$ cat src/rtl/loader_pkg.sv
// Shared constants and state encoding for the program loader.
package loader_pkg;

  localparam logic [7:0] CMD_INS = 8'hA5;
  localparam logic [7:0] CMD_DAT = 8'h5A;
  localparam logic [7:0] CMD_RUN = 8'h0F;

  typedef enum logic [2:0] {
    IDLE,
    ADDR,
    CNT,
    PAYLOAD,
    WHOLD,
    CKSUM
  } state_t;

endpackage

$ cat src/rtl/loader_word_asm.sv
// Little-endian word assembler and running modulo-256 checksum.
// word/word_valid are combinational so the word is usable on the edge
// that accepts its 4th byte.
module loader_word_asm (
  input  logic        clock,
  input  logic        reset_n,
  input  logic        clear,
  input  logic        sum_en,
  input  logic        shift_en,
  input  logic [7:0]  byte_in,
  output logic [31:0] word,
  output logic        word_valid,
  output logic [7:0]  sum
);

  logic [1:0]      idx_reg;
  logic [2:0][7:0] lane_reg;
  logic [2:0][7:0] lane_next;
  logic [7:0]      sum_reg;

  // Only the low three lanes are stored; the top byte is taken live.
  genvar gi;
  generate
    for (gi = 0; gi < 3; gi++) begin : g_lane
      assign lane_next[gi] = (shift_en && idx_reg == 2'(gi)) ? byte_in : lane_reg[gi];
    end
  endgenerate

  // Byte index, stored lanes and checksum; clear starts a new frame.
  always_ff @(posedge clock) begin
    if (!reset_n || clear) begin
      idx_reg  <= 2'd0;
      lane_reg <= '0;
      sum_reg  <= 8'd0;
    end else begin
      lane_reg <= lane_next;
      if (shift_en) idx_reg <= idx_reg + 2'd1;
      if (sum_en)   sum_reg <= sum_reg + byte_in;
    end
  end

  assign word_valid = shift_en && (idx_reg == 2'd3);
  assign word       = {byte_in, lane_reg[2], lane_reg[1], lane_reg[0]};
  assign sum        = sum_reg;

endmodule

$ cat src/rtl/program_loader.sv
// Framed byte-stream loader feeding the core's instruction/data memory
// write ports and gating the core's reset until a run command arrives.
module program_loader
  import loader_pkg::*;
#(
  parameter int TIMEOUT_CYC = 1024,
  parameter int WR_HOLD     = 2
) (
  input  logic        clock,
  input  logic        reset_n,
  input  logic [7:0]  rx_data,
  input  logic        rx_valid,
  output logic        rx_ready,
  output logic        write_ins,
  output logic [7:0]  addr_ins,
  output logic [31:0] dati_ins,
  output logic        write_data,
  output logic [7:0]  addr_data,
  output logic [31:0] dati_data,
  output logic        core_rst_n,
  output logic        busy,
  output logic        done,
  output logic        err
);

  localparam int TO_W = $clog2(TIMEOUT_CYC + 1);
  localparam int HD_W = $clog2(WR_HOLD + 1);
  localparam logic [TO_W-1:0] TO_LAST = TO_W'(TIMEOUT_CYC - 1);
  localparam logic [HD_W-1:0] HD_LAST = HD_W'(WR_HOLD - 1);

  state_t          state_reg, state_next;
  logic            live_reg;
  logic [TO_W-1:0] to_cnt_reg, to_cnt_next;
  logic [HD_W-1:0] hold_reg, hold_next;
  logic [7:0]      addr_reg, addr_next;
  logic [8:0]      words_reg, words_next;
  logic            is_ins_reg, is_ins_next;
  logic [7:0]      addr_ins_reg, addr_ins_next, addr_data_reg, addr_data_next;
  logic [31:0]     dati_ins_reg, dati_ins_next, dati_data_reg, dati_data_next;
  logic            core_rst_n_reg, core_rst_n_next;
  logic            done_reg, done_next, err_reg, err_next;

  logic        accept, is_load_cmd, timed;
  logic        asm_clear, sum_en, shift_en, word_valid;
  logic [31:0] asm_word;
  logic [7:0]  asm_sum;

  assign rx_ready    = live_reg && (state_reg != WHOLD);
  assign accept      = rx_valid && rx_ready;
  assign is_load_cmd = (rx_data == CMD_INS) || (rx_data == CMD_DAT);
  assign timed       = (state_reg == ADDR) || (state_reg == CNT) ||
                       (state_reg == PAYLOAD) || (state_reg == CKSUM);
  assign asm_clear   = accept && (state_reg == IDLE) && is_load_cmd;
  assign sum_en      = accept && ((state_reg == ADDR) || (state_reg == CNT) ||
                                  (state_reg == PAYLOAD));
  assign shift_en    = accept && (state_reg == PAYLOAD);

  loader_word_asm u_word_asm (
    .clock      (clock),
    .reset_n    (reset_n),
    .clear      (asm_clear),
    .sum_en     (sum_en),
    .shift_en   (shift_en),
    .byte_in    (rx_data),
    .word       (asm_word),
    .word_valid (word_valid),
    .sum        (asm_sum)
  );

  // Next-state logic: frame parsing, write hold, checksum verdict, timeout.
  always_comb begin
    state_next      = state_reg;
    to_cnt_next     = to_cnt_reg;
    hold_next       = hold_reg;
    addr_next       = addr_reg;
    words_next      = words_reg;
    is_ins_next     = is_ins_reg;
    addr_ins_next   = addr_ins_reg;
    dati_ins_next   = dati_ins_reg;
    addr_data_next  = addr_data_reg;
    dati_data_next  = dati_data_reg;
    core_rst_n_next = core_rst_n_reg;
    done_next       = 1'b0;
    err_next        = err_reg;

    case (state_reg)
      IDLE: begin
        to_cnt_next = '0;
        if (accept) begin
          err_next = 1'b0;
          if (is_load_cmd) begin
            is_ins_next     = (rx_data == CMD_INS);
            core_rst_n_next = 1'b0;
            state_next      = ADDR;
          end else if (rx_data == CMD_RUN) begin
            core_rst_n_next = 1'b1;
          end
        end
      end
      ADDR: if (accept) begin
        addr_next  = rx_data;
        state_next = CNT;
      end
      CNT: if (accept) begin
        // A count byte of zero stands for a full 256-word page.
        words_next = {(rx_data == 8'd0), rx_data};
        state_next = PAYLOAD;
      end
      PAYLOAD: if (word_valid) begin
        if (is_ins_reg) begin
          addr_ins_next = addr_reg;
          dati_ins_next = asm_word;
        end else begin
          addr_data_next = addr_reg;
          dati_data_next = asm_word;
        end
        hold_next  = '0;
        state_next = WHOLD;
      end
      WHOLD: begin
        if (hold_reg == HD_LAST) begin
          addr_next  = addr_reg + 8'd1;
          words_next = words_reg - 9'd1;
          state_next = (words_reg == 9'd1) ? CKSUM : PAYLOAD;
        end else begin
          hold_next = hold_reg + HD_W'(1);
        end
      end
      CKSUM: if (accept) begin
        if (rx_data == asm_sum) done_next = 1'b1;
        else                    err_next  = 1'b1;
        state_next = IDLE;
      end
      default: state_next = IDLE;
    endcase

    if (timed) begin
      if (accept) begin
        to_cnt_next = '0;
      end else if (to_cnt_reg == TO_LAST) begin
        to_cnt_next = '0;
        err_next    = 1'b1;
        state_next  = IDLE;
      end else begin
        to_cnt_next = to_cnt_reg + TO_W'(1);
      end
    end
  end

  // State and output registers with synchronous active-low reset.
  always_ff @(posedge clock) begin
    if (!reset_n) begin
      state_reg      <= IDLE;
      live_reg       <= 1'b0;
      to_cnt_reg     <= '0;
      hold_reg       <= '0;
      addr_reg       <= 8'd0;
      words_reg      <= 9'd0;
      is_ins_reg     <= 1'b0;
      addr_ins_reg   <= 8'd0;
      dati_ins_reg   <= 32'd0;
      addr_data_reg  <= 8'd0;
      dati_data_reg  <= 32'd0;
      core_rst_n_reg <= 1'b0;
      done_reg       <= 1'b0;
      err_reg        <= 1'b0;
    end else begin
      state_reg      <= state_next;
      live_reg       <= 1'b1;
      to_cnt_reg     <= to_cnt_next;
      hold_reg       <= hold_next;
      addr_reg       <= addr_next;
      words_reg      <= words_next;
      is_ins_reg     <= is_ins_next;
      addr_ins_reg   <= addr_ins_next;
      dati_ins_reg   <= dati_ins_next;
      addr_data_reg  <= addr_data_next;
      dati_data_reg  <= dati_data_next;
      core_rst_n_reg <= core_rst_n_next;
      done_reg       <= done_next;
      err_reg        <= err_next;
    end
  end

  assign write_ins  = (state_reg == WHOLD) && is_ins_reg;
  assign write_data = (state_reg == WHOLD) && !is_ins_reg;
  assign addr_ins   = addr_ins_reg;
  assign dati_ins   = dati_ins_reg;
  assign addr_data  = addr_data_reg;
  assign dati_data  = dati_data_reg;
  assign core_rst_n = core_rst_n_reg;
  assign busy       = (state_reg != IDLE);
  assign done       = done_reg;
  assign err        = err_reg;

endmodule

$ cat config.mk
export PLATFORM = ihp-sg13g2
export DESIGN_NAME = program_loader
export DESIGN_NICKNAME = d
export VERILOG_FILES = /design/src/rtl/loader_pkg.sv /design/src/rtl/loader_word_asm.sv /design/src/rtl/program_loader.sv
export SDC_FILE = /design/constraint.sdc
export NUM_CORES = 1
export LEC_CHECK = 0
export BUFFER_PORTS_ARGS = -buffer_cell sg13g2_buf_2
export CORE_MARGIN = 30
export CORE_UTILIZATION = 53
export DETAILED_ROUTE_END_ITERATION = 16
export PLACE_DENSITY = 0.86
export REMOVE_ABC_BUFFERS = 1
export SLEW_MARGIN = 20
export SYNTH_ARGS = -nofsm -noshare
export SYNTH_HDL_FRONTEND = slang
export SYNTH_SLANG_ARGS = --single-unit
$ cat constraint.sdc
create_clock -name clock -period 1.15 [get_ports clock]
set_input_delay 0.0575 -clock clock [delete_from_list [all_inputs] [get_ports clock]]
set_output_delay 0.0575 -clock clock [all_outputs]
set_load 0.05 [all_outputs]
Yosys cells after proc, flatten, opt, wreduce, memory -nomap -nowiden
Index checks and enable logic that the tools add are counted.
Operators by class
  add/subtract/negate cells: 6
  equality and inequality tests: 21
  muxes and demuxes: 36
  bitwise logic cells: 1
  reductions and logical operators: 36
Operators with widths (number)
  11-bit two-way mux: 4
  3-bit two-way mux: 11
  3-bit AND reduction: 8
  9-bit two-way mux: 2
  3-bit one-hot mux with 6 select lines: 1
  9-bit one-hot mux with 2 select lines: 1
  8-bit two-way mux: 2
  8-bit one-hot mux with 2 select lines: 1
  1-bit logical AND: 12
  11-bit by 1-bit adder with 11-bit output (second input constant): 1
  11-bit by 10-bit == test with 1-bit output (second input constant): 1
  1-bit two-way mux: 10
  2-bit nonzero test: 5
  9-bit by 1-bit == test with 1-bit output (second input constant): 1
  9-bit by 1-bit subtractor with 9-bit output (second input constant): 1
  8-bit by 1-bit adder with 8-bit output (second input constant): 1
  8-bit adder: 1
  8-bit by 4-bit == test with 1-bit output (second input constant): 1
  8-bit by 7-bit == test with 1-bit output (second input constant): 1
  8-bit == test: 1
  8-bit == test (second input constant): 1
  8-bit zero test: 1
  2-bit inequality test (second input constant): 4
  3-bit by 2-bit == test with 1-bit output (second input constant): 2
  other kinds (16): 26
Word-level totals
  register bits: 152
  bits of input ports: 11
  output and inout port bits: 87
  logic and storage cells: 119

Depth between registers and ports, before layout
Gate-level depths: netlist of run 1.
  word-level depth: 10
  gate-level depth with buffers: 9
  mapped depth without buffers: 7

Hierarchy
Synthesis of run 1 repeated with hierarchy kept, for this count alone.
Unflattened totals
  cell total of the unflattened synthesis: 848
  area, all modules: 14493.2 um^2
Modules (own cells, without submodules)
  program_loader: instances 1, cells each 633, area an instance 11250.9 um^2, seq. area each 5780.7 um^2
  loader_word_asm: instances 1, cells each 215, area an instance 3242.3 um^2, seq. area each 1665.6 um^2

Least setup slack after synthesis of run 1
Ideal clock, no wire load.
  path kind: register to register
  start point: reg state_reg[0]
  end point: reg u_word_asm.sum_reg[4], in the netlist u_word_asm.sum[4]
  setup time: 0.125 ns
  data arrival time: 1.173 ns
  required time: 1.025 ns
  setup slack: -0.148 ns
  cell stages (with the launch flop): 10
  path buffers: 3
  clock period less this slack: 1.298 ns
  cells stage by stage: dfrbpq_1 > buf_4 > nor2_2 > nand2_1 > nor2_2 > o21ai_1 > nand2_1 > buf_4 > buf_4 > a21oi_1
On the way
  word-level cells in the longest chain between the ends: 6
  elaborated cells on any way between the ends: 13
  those cells by class: eq/ne: 4; reduce/logical: 9
RTL lines
  start: declaration: line program_loader.sv:31  | state_t state_reg, state_next;
  start signal: assignment: line program_loader.sv:168  | state_reg <= state_next;
  3-bit inequality test: line program_loader.sv:48  | assign rx_ready = live_reg && (state_reg != WHOLD);
  1-bit logical AND: line program_loader.sv:48
  1-bit logical AND: line program_loader.sv:49  | assign accept = rx_valid && rx_ready;
  1-bit logical AND (2 in series): line program_loader.sv:53  | assign asm_clear = accept && (state_reg == IDLE) && is_load_cmd;
  1-bit logical OR: line loader_word_asm.sv:31  | if (!reset_n || clear) begin
  end signal: assignment: line loader_word_asm.sv:38  | if (sum_en) sum_reg <= sum_reg + byte_in;
  end: declaration: line loader_word_asm.sv:19  | logic [7:0] sum_reg;
Parallel ways exist; a longest one is shown, timed or not.
A chain may end at the register's enable or synchronous reset.

Final worst setup path of run 1
  start point: reg state_reg[2]
  end point: reg dati_ins_reg[12], in the netlist dati_ins[12]
On the way
  word-level cells in the longest chain between the ends: 6
  elaborated cells on any way between the ends: 7
  those cells by class: eq/ne: 2; reduce/logical: 5
RTL lines
  3-bit inequality test: line program_loader.sv:48
  1-bit logical AND: line program_loader.sv:48
  1-bit logical AND: line program_loader.sv:49
  1-bit logical AND: line program_loader.sv:56  | assign shift_en = accept && (state_reg == PAYLOAD);
  1-bit logical AND: line loader_word_asm.sv:42  | assign word_valid = shift_en && (idx_reg == 2'd3);
  3-bit AND reduction (no source line) *
  end signal: assignment: line program_loader.sv:176  | dati_ins_reg <= dati_ins_next;
  end: declaration: line program_loader.sv:39  | logic [31:0] dati_ins_reg, dati_ins_next, dati_data_reg, dati_data_next;
Every way passes the cells marked *; elsewhere a longest branch is shown, timed or not.

==> results of run 1 <==
## per-layer routing
metal,share of wire [%],up-vias,global-route usage [%]
Metal1,-,3836,-
Metal2,48,4142,27.6
Metal3,37,849,14.1
Metal4,15,30,0.704
Metal5,0.33,-,0
## layout make-up
cell class                 instances  area, um2  area share [%]
multi-input combinational        626       6620            31.1
tie                              152       1100            5.18
clock inverter                     8       43.5           0.205
inverter                          14       79.8           0.375
timing repair buffer             333       4480            21.1
clock buffer                      49       1500            7.07
sequential                       152       7460            35.0
## repair_timing
item,4_1_cts,5_1_grt
setup buffers,22,33
hold buffers,3,0
hold endpoints to repair,4,0
resized for setup,192,171
pin swaps,56,79
endpoints found under the setup margin,135,151
## path summary, 6_finish.rpt
kind                               endpoint  slack, ns
max               dati_ins[12]$_SDFFE_PN0P_      -0.28
min          u_word_asm.sum[2]$_SDFFE_PP0P_       0.06
max reg2reg       dati_ins[12]$_SDFFE_PN0P_      -0.28
min reg2reg     to_cnt_reg[10]$_SDFFE_PN0P_       0.28
## logic make-up (layout without fill, tap and decap cells)
family | after synthesis | count (layout) | synth area share [%]
multiplexers | 5 | 5 | 0.646
XOR/XNOR | 24 | 24 | 2.48
other | 1 | 152 | 0.0517
AND/OR/NAND/NOR | 366 | 366 | 22.2
AO/OA/AOI/OAI | 231 | 231 | 15.3
buffers and inverters | 90 | 404 | 6.31
flip-flops | 152 | 152 | 53.1
## stage by stage
step	utilization, %	area (um2)	TNS (ns)
finish	82.7	21300	-23.83
global route	82.7	21300	-32.35
CTS	77.6	20000	-6.55
detailed placement	65.9	17000	-6.74
global placement	65.9	17000	-1.54
floorplan	-	14300	-103.80
## report_power, final
group          total, mW  internal (mW)  switching, mW
Clock               6.20           4.15           2.05
Sequential          7.16           7.16        0.00112
Combinational      0.396          0.117          0.279
## critical path, cell delays in order (launching register included)
cell      delay, ns
dfrbpq_2       0.20
nand3b_1       0.17
nor3_2         0.15
and2_1         0.16
and2_2         0.20
buf_8          0.12
buf_16         0.08
buf_8          0.07
nand2b_1       0.08
a21oi_2        0.08
## cell usage after synthesis (all sizes together) (10+ instances only)
library cell,n
and2,13
buf,76
inv,14
nand3,16
nor2,65
a21oi,130
dfrbpq,152
o21ai,79
xnor2,14
a22oi,18
xor2,10
nand2b,53
nand2,159
nor3,10
==> metrics.md, run 1 <==
| Metric | Value |
|---|---|
| Fmax | `0.697 GHz` |
| Unique masters post-synth | `34` |
| PortBufs | `97` |
| Layout cell share with drive strength beyond 1 | `36.8%` |
| Gr ovfl total | `0` |
| Placement Setup Slack | `-0.103 ns` |
| Die X-Extent | `223 um` |
| Metal3 wire len | `17100 um` |
| RSZ-0062 raised after global routing | `yes` |
| WHS | `0.0553 ns` |
| Maximum clock path buffer count | `3` |
| Crit Path Category | `reg2reg` |
| Final Cycle Share | `125%` |
| Mapped Area | `14000 um2` |
| Post-synthesis sequential area ratio | `53.1%` |
| Total power | `13.8 mW` |
| Final WL | `46800 um` |
| Worst-case reg-to-reg path depth | `9` |
| Fin nets | `1339` |
| Antenna Violating Nets Remaining | `0` |
| YS warnings | `1` |
| Yosys top cell area share | `53.1%` |
| Pins over their fanout limit | `1` |
| Initial antenna violation count | `0` |
| Setup crit end kind | `flip-flop` |
| Worst hold path type | `in2reg` |
| CTS H-tree lvls | `5` |
| Placer Congestion | `0.540` |
| Vias in the first global route | `7798` |
| Iter 0 DRT Violations | `981` |
| 1st-pass router iterations | `5` |
| Failing checks | `fanout limit, setup timing` |
| Wire length on Metal4 | `7150 um` |
| Commonest non-fill, non-tap cells in the layout | `tiehi (152), dfrbpq_1 (147), buf_2 (124), buf_1 (123), a21oi_2 (92)` |
| Non-Filler Instances | `1334` |
| Clock Sinks | `152` |
| Max Clock Skew | `0.0130 ns` |
| Critical R2R Launch | `state_reg[2]$_SDFF_PN0_` |
| Ant diodes | `0` |
| Via density | `6.64` |
| Syn_area_per_cell | `16.2 um2` |
| First-pass GRT wire length | `57200 um` |
| #FFs+latches synth | `152` |
| Commonest non-fill, non-tap cell in the layout | `tiehi` |
| Clock transition at the registers of the reported paths | `0.03 ns` |
| Setup ws final | `-0.284 ns` |
| Detailed Place HPWL | `24100 um` |
| Normalized max-slew margin | `86.1%` |
| Synth area leader | `dfrbpq_1` |
| Pwr/cell area | `646 nW/um2` |
| IO Pins | `98` |
| Synth-to-layout area growth | `51.7%` |
| Final Max Tran Viols | `0` |
| Top FF cell, synth | `dfrbpq_1` |
| Worst skew pair latency | `0.39 ns` |
| CP Launch Type | `flip-flop` |
| Drt drc | `0` |
| CP max FO | `5` |
| WP data required | `1.41 ns` |
| Synth top area cells | `dfrbpq_1 (53%), a21oi_1 (8.4%), nand2_1 (7.3%), o21ai_1 (5.1%), nand2b_1 (3.4%)` |
| Clock Tree Root | `buf_8` |
| Fill count | `758` |
| Tmin final | `1.43 ns` |
| Vias | `8857` |
| Lkg Pwr | `521 nW` |
| Hold depth | `5` |
| Final-report hold violation count | `0` |
| GRT Total Usage | `10.2%` |
| DRT Metal2 WL | `22400 um` |
| CP arrival | `1.69 ns` |
| CTS tree | `done` |
| Die height | `223 um` |
| Die Area | `49600 um2` |
| Hold Path Origin | `rx_data[2]` |
| Post-DR wirelength/cell | `35.1 um` |
| Setup crit start | `state_reg[2]$_SDFF_PN0_` |
| CORE AREA | `25800 um2` |
| Well Taps | `0` |
| Total CTS buffers | `49` |
| Synth Instances | `869` |
| Max VDD drop | `0.00932 V` |
| Largest net degree at the start of global routing | `17` |
| Max-Cap Viols | `0` |
| Inst Count DP | `1228` |
| Initial Util | `54.5%` |
| Outcome | `finished, violations left` |
| Final setup fails | `138` |
| Worst slew pin tran | `0.348 ns` |
| Rows | `42` |
(Power assumes the default switching activity.)
==> run 2: changes to the inputs <==
Settings changed: ABC_AREA set to 1, CORE_UTILIZATION 53 to 52, PLACE_DENSITY 0.86 to 0.85.
==> run 2 against run 1 <==
The run still ends with fanout limit, setup timing unresolved. Global-route usage decreased by 0.90 points. Clock skew fell by 0.0029 ns. Sequential cell count did not move. Sequential share of layout area is 3.2 points higher. Worst setup slack worse by 0.076 ns. Routed wire length fell by 12%. Count of clock-buffer cells in the layout did not move. Core utilization shrank 5.6 points. Sequential power barely moved. Cell count fell by 2.3%. Combinational power is essentially flat. Non-clock buffer count shrank 18. Largest power group unchanged.
==> metrics.md, run 2 <==
| Metric | Value |
|---|---|
| Initial Util | `52.5%` |
| Placement Setup Slack | `-0.161 ns` |
| YS warnings | `1` |
| Synth top area cells | `dfrbpq_1 (56%), a21oi_1 (9.2%), o21ai_1 (9.0%), inv_1 (5.9%), nor2_1 (3.1%)` |
| Top FF cell, synth | `dfrbpq_1` |
| Pwr/cell area | `701 nW/um2` |
| Die height | `220 um` |
| RSZ-0062 raised after global routing | `yes` |
| Ant diodes | `0` |
| #FFs+latches synth | `152` |
| Outcome | `finished, violations left` |
| Cell area after placement | `16200 um2` |
| Final WL | `41100 um` |
| Maximum clock path buffer count | `3` |
| Mapped Area | `13300 um2` |
| Layout cell share with drive strength beyond 1 | `25.0%` |
| Synth Instances | `831` |
| 1st-pass router iterations | `4` |
| CP arrival | `1.75 ns` |
| Placer Congestion | `0.544` |
| Clock transition at the registers of the reported paths | `0.03 ns` |
| Vias in the first global route | `7391` |
| GRT Total Usage | `9.31%` |
| Fmax | `0.662 GHz` |
| Iter 0 DRT Violations | `978` |
| Post-layout util | `77.0%` |
| Vias | `8321` |
| Antenna Violating Nets Remaining | `0` |
| Total CTS buffers | `49` |
| Post-DR wirelength/cell | `31.5 um` |
| Gr ovfl total | `0` |
| Wire length on Metal4 | `6470 um` |
| Rows | `42` |
| Drt drc | `0` |
| Die Area | `48300 um2` |
| Worst hold path type | `in2reg` |
| Max VDD drop | `0.0184 V` |
| Final setup fails | `153` |
| Max Clock Skew | `0.0102 ns` |
| Fin nets | `1308` |
| Clock Tree Root | `buf_8` |
| Metal3 wire len | `14200 um` |
| Final Max Tran Viols | `0` |
| Via density | `6.39` |
| Syn_area_per_cell | `16.0 um2` |
| Detailed Place HPWL | `21200 um` |
| Clock Sinks | `152` |
| Initial antenna violation count | `0` |
| Final-report hold violation count | `0` |
| Setup ws final | `-0.360 ns` |
| WP data required | `1.39 ns` |
| PortBufs | `97` |
| IO Pins | `98` |
| Post-synth top cells | `dfrbpq_1 (152), inv_1 (143), a21oi_1 (135), o21ai_1 (131), nor2_1 (57)` |
| Tmin final | `1.51 ns` |
| CP Launch Type | `flip-flop` |
| Yosys top cell area share | `56.1%` |
| Lkg Pwr | `565 nW` |
| DRT Metal2 WL | `20300 um` |
| Post-synthesis sequential area ratio | `56.1%` |
| Most frequent cell after synthesis | `dfrbpq_1` |
| CTS H-tree lvls | `5` |
| CORE AREA | `25300 um2` |
| First-pass GRT wire length | `51700 um` |
| Die X-Extent | `220 um` |
| Pins over their fanout limit | `1` |
| Normalized max-slew margin | `88.2%` |
| Unique masters post-synth | `30` |
| CTS tree | `done` |
| Largest net degree at the start of global routing | `17` |
| Failing checks | `fanout limit, setup timing` |
| Commonest non-fill, non-tap cell in the layout | `tiehi` |
| Synth area leader | `dfrbpq_1` |
| Top routing layer used | `Metal5` |
| Crit Path Category | `reg2reg` |
| Well Taps | `0` |
| Max-Cap Viols | `0` |
| CP max FO | `6` |
| Commonest non-fill, non-tap cells in the layout | `tiehi (152), dfrbpq_1 (147), inv_1 (146), buf_1 (139), o21ai_1 (131)` |
| Worst slew pin tran | `0.297 ns` |
| Synth-to-layout area growth | `46.8%` |
| Post-route cell area | `19500 um2` |
| Final Cycle Share | `131%` |
| Setup crit end kind | `flip-flop` |
| Worst skew pair latency | `0.38 ns` |
run 2: cells by family after synthesis:
group,count (synthesis),synth area share [%]
AND/OR/NAND/NOR,188,11.7
XOR/XNOR,17,1.86
AO/OA/AOI/OAI,274,19.0
buffers and inverters,199,11.2
flip-flops,152,56.1
other,1,0.0547
run 2: stage by stage:
step                      power, mW  setup TNS (ns)  instances  hold slack [ns]
final                          13.7          -35.17       1303           0.0821
after global routing           13.9          -41.99       1303           0.0660
after CTS                      13.5          -16.00       1286           0.0244
after detailed placement       7.53          -13.18       1197            0.268
after global placement         7.52           -2.85       1197            0.269
after floorplan                7.37         -148.70        931           0.0897
run 2: final cells by class:
type	instances	area [um2]
tie	152	1100
fill	850	5810
clock buffer	49	1500
clock inverter	8	43.5
sequential	152	7460
inverter	148	842
multi-input combinational	479	4700
timing repair buffer	315	3840
run 2: critical path, stage by stage (launching register included):
cell      delay, ns
dfrbpq_2       0.20
nor2_2         0.05
nand2_2        0.04
inv_2          0.04
nor2b_2        0.07
nand2_2        0.10
nor3_2         0.15
nand2_2        0.11
inv_4          0.05
nand2_2        0.08
buf_8          0.12
buf_16         0.08
buf_4          0.08
o21ai_1        0.12
a21oi_1        0.08
run 2: timing repair:
action,CTS,global route
gates resized for setup,106,87
setup buffers,33,25
endpoints found under the setup margin,149,155
hold endpoints to repair,3,0
pin swaps,15,34
hold buffers,1,0
run 2: final timing paths:
path | start | endpoint | slack (ns) | cells after the start
worst min-delay path | rx_data[3] | u_word_asm.word[19]$_SDFFE_PP0P_ | 0.08 | 4
worst max-delay path | state_reg[1]$_SDFF_PN0_ | dati_ins[25]$_SDFFE_PN0P_ | -0.36 | 14
worst max register to register | state_reg[1]$_SDFF_PN0_ | dati_ins[25]$_SDFFE_PN0P_ | -0.36 | 14
worst min register to register | dati_ins[9]$_SDFFE_PN0P_ | dati_ins[9]$_SDFFE_PN0P_ | 0.29 | 2
run 2: report_power, final:
| group | total, mW | internal [mW] | switching, mW |
|---|---|---|---|
| Clock | 6.11 | 4.15 | 1.96 |
| Combinational | 0.395 | 0.108 | 0.288 |
| Sequential | 7.16 | 7.16 | 0.000823 |
run 2: per-layer routing:
layer   global-route usage, %  vias up
Metal5                      0        -
Metal1                      -     3620
Metal3                   12.3      803
Metal2                   25.3     3877
Metal4                   1.18       21
==> run 3: changes to the inputs <==
Settings changed: CORE_UTILIZATION 52 to 50, PLACE_DENSITY 0.85 to 0.82.
==> run 3 against run 2 <==
The run still ends with fanout limit, setup timing unresolved. Sequential share of layout area is 0.72 points higher. Non-clock buffer count is 8 lower. Critical endpoint is now dati_data[18]$_SDFFE_PN0P_. Core utilization is 4.5 points lower. Critical path type unchanged. Largest cell class unchanged.
==> metrics.md, run 3 (synthesis results as in run 2) <==
| Metric | Value |
|---|---|
| Clock Tree Root | `buf_8` |
| Total negative slack | `-20.67 ns` |
| Final setup fails | `147` |
| Lkg Pwr | `632 nW` |
| Post-DR wirelength/cell | `26.8 um` |
| Gr ovfl total | `0` |
| 1st-pass router iterations | `5` |
| R2R setup slack | `-0.26 ns` |
| Worst slew pin tran | `0.238 ns` |
| Critical R2R Launch | `state_reg[1]$_SDFF_PN0_` |
| Pins over their fanout limit | `1` |
| Pwr/cell area | `711 nW/um2` |
| Worst-case reg-to-reg path depth | `14` |
| Final-report hold violation count | `0` |
| Vias in the first global route | `6921` |
| Tmin final | `1.41 ns` |
| Fmax | `0.708 GHz` |
| NetSw | `2.15 mW` |
| Commonest non-fill, non-tap cells in the layout | `tiehi (152), dfrbpq_1 (147), inv_1 (145), o21ai_1 (131), buf_2 (124)` |
| Layout cell share with drive strength beyond 1 | `25.9%` |
| Setup crit end kind | `flip-flop` |
| Worst-path cell chain | `nor2_2 > nand2_2 > inv_2 > nor2b_2 > nand2_2 > nor3_2 > nand2_2 > inv_2 > nand2_2 > buf_8 > buf_16 > buf_8 > o21ai_1 > a21oi_1` |
| Synth-to-layout area growth | `44.1%` |
| RSZ-0062 raised after global routing | `yes` |
| Outcome | `finished, violations left` |
| Post-layout util | `72.5%` |
| Max-Cap Viols | `0` |
| Setup crit start | `state_reg[1]$_SDFF_PN0_` |
| Clock share of power | `44.3%` |
| Worst skew pair latency | `0.37 ns` |
| Worst r2r dst | `dati_data[18]$_SDFFE_PN0P_` |
| Drt drc | `0` |
| Initial Util | `50.3%` |
| Register area | `7460 um2` |
| Final Cycle Share | `123%` |
| Failing checks | `fanout limit, setup timing` |
| Final Max Tran Viols | `0` |
| CP arrival | `1.66 ns` |
| IO Pins | `98` |
| Clock transition at the registers of the reported paths | `0.03 ns` |
| CTS H-tree lvls | `5` |
| Sw frac | `15.8%` |
| Worst hold path type | `in2reg` |
| Critical Path Slowest Stage Cell | `dfrbpq_2` |
| Setup ws final | `-0.263 ns` |
| Reg power frac | `52.7%` |
| Normalized max-slew margin | `90.5%` |
| Die Area | `49700 um2` |
| CTS tree | `done` |
| Rows | `43` |
| Commonest non-fill, non-tap cell in the layout | `tiehi` |
| Largest net degree at the start of global routing | `17` |
| Gate power share | `2.9%` |
| Total CTS buffers | `49` |
| WHS | `0.0389 ns` |
| CP Launch Type | `flip-flop` |
| Slowest stage delay, CP | `0.19 ns` |
| Vias | `7497` |
| Die height | `223 um` |
| Non-Filler Instances | `1295` |
| Via density | `5.79` |
| GRT Total Usage | `8.58%` |
| CP max FO | `5` |
| Inst Count DP | `1190` |
| Placer Congestion | `0.527` |
| Iter 0 DRT Violations | `585` |
| Initial antenna violation count | `0` |
| Final WL | `34700 um` |
| Fill count | `1034` |
| Ant diodes | `0` |
| Clock Sinks | `152` |
| Int Pwr | `11.4 mW` |
| Crit Path Category | `reg2reg` |
| CP dominant cell by count | `nand2_2` |
| PortBufs | `97` |
| Max Clock Skew | `0.00940 ns` |
| WP data required | `1.40 ns` |
| Fin nets | `1300` |
| Antenna Violating Nets Remaining | `0` |
| Maximum clock path buffer count | `3` |
| Multi-input gate area | `4690 um2` |
| First-pass GRT wire length | `48200 um` |
| Critical path endpoint | `dati_data[18]$_SDFFE_PN0P_` |
| CORE AREA | `26400 um2` |
| Detailed Place HPWL | `21800 um` |
| Well Taps | `0` |
| Placement Setup Slack | `-0.223 ns` |
| Max VDD drop | `0.0477 V` |
| Die X-Extent | `223 um` |
[run 3: cell types whose count changed in the layout (fill, tap and decap cells not counted), moves of 4 or more]
cell,delta
inv_4,-4
buf_16,-9
a21oi_1,+7
nor2_2,+4
buf_1,-19
buf_2,+13
buf_4,+10
nor2_1,-4
a21oi_2,-7
buf_8,-4
[run 3: power by group through the flow]
stage               registers [mW]  clock network (mW)  logic (mW)
global route                  7.16                6.29       0.436
floorplan                     7.22                   0       0.144
CTS                           7.16                6.01       0.321
detailed placement            7.22                   0       0.301
finish                        7.16                6.03       0.401
global placement              7.22                   0       0.295
[run 3: layer usage]
metal   wire [um]  vias up  GRT usage [%]  part of all wire [%]
Metal5         55        -              0                  0.16
Metal4       3770       12           1.01                    11
Metal3      12200      482           11.0                    35
Metal2      18700     3405           23.8                    54
Metal1          -     3598              -                     -
[run 3: how the worst min path moves through the flow]
stage	to	from	depth (start not counted)	slack [ns]
after detailed placement	to_cnt_reg[10]$_SDFFE_PN0P_	to_cnt_reg[10]$_SDFFE_PN0P_	1	0.27
after CTS	u_word_asm.word[16]$_SDFFE_PP0P_	rx_data[0]	4	0.02
after floorplan	live_reg$_DFF_P_	reset_n	0	0.09
after global routing	u_word_asm.word[16]$_SDFFE_PP0P_	rx_data[0]	4	0.02
final	u_word_asm.word[16]$_SDFFE_PP0P_	rx_data[0]	4	0.04
after global placement	to_cnt_reg[10]$_SDFFE_PN0P_	to_cnt_reg[10]$_SDFFE_PN0P_	1	0.27
[run 3: timing repair]
item	in CTS	in global routing
pin swaps	21	37
hold endpoints to repair	4	0
setup endpoints to repair	147	154
setup buffers	31	32
resized for setup	86	94
hold buffers	2	0
[run 3: worst max-delay path: cells and delay by family (launching register included)]
| family | cells | cell delay [ns] |
|---|---|---|
| buffers and inverters | 5 | 0.39 |
| DFF | 1 | 0.19 |
| and+or+nand+nor | 7 | 0.54 |
| AOI/OAI and AO/OA | 2 | 0.17 |
[run 3: through the flow]
stage          area (um2)  power, mW
2_1_floorplan       13700       7.37
3_3_place_gp        16100       7.52
3_5_place_dp        16100       7.52
4_1_cts             18400       13.5
5_1_grt             19100       13.9
6_report            19100       13.6
[run 3: cell type report]
type                       count  share of cell area (%)
timing repair buffer         307                    18.2
clock buffer                  49                    7.86
inverter                     148                    4.45
tie                          152                    5.77
multi-input combinational    479                    24.5
sequential                   152                    39.0
clock inverter                 8                   0.228
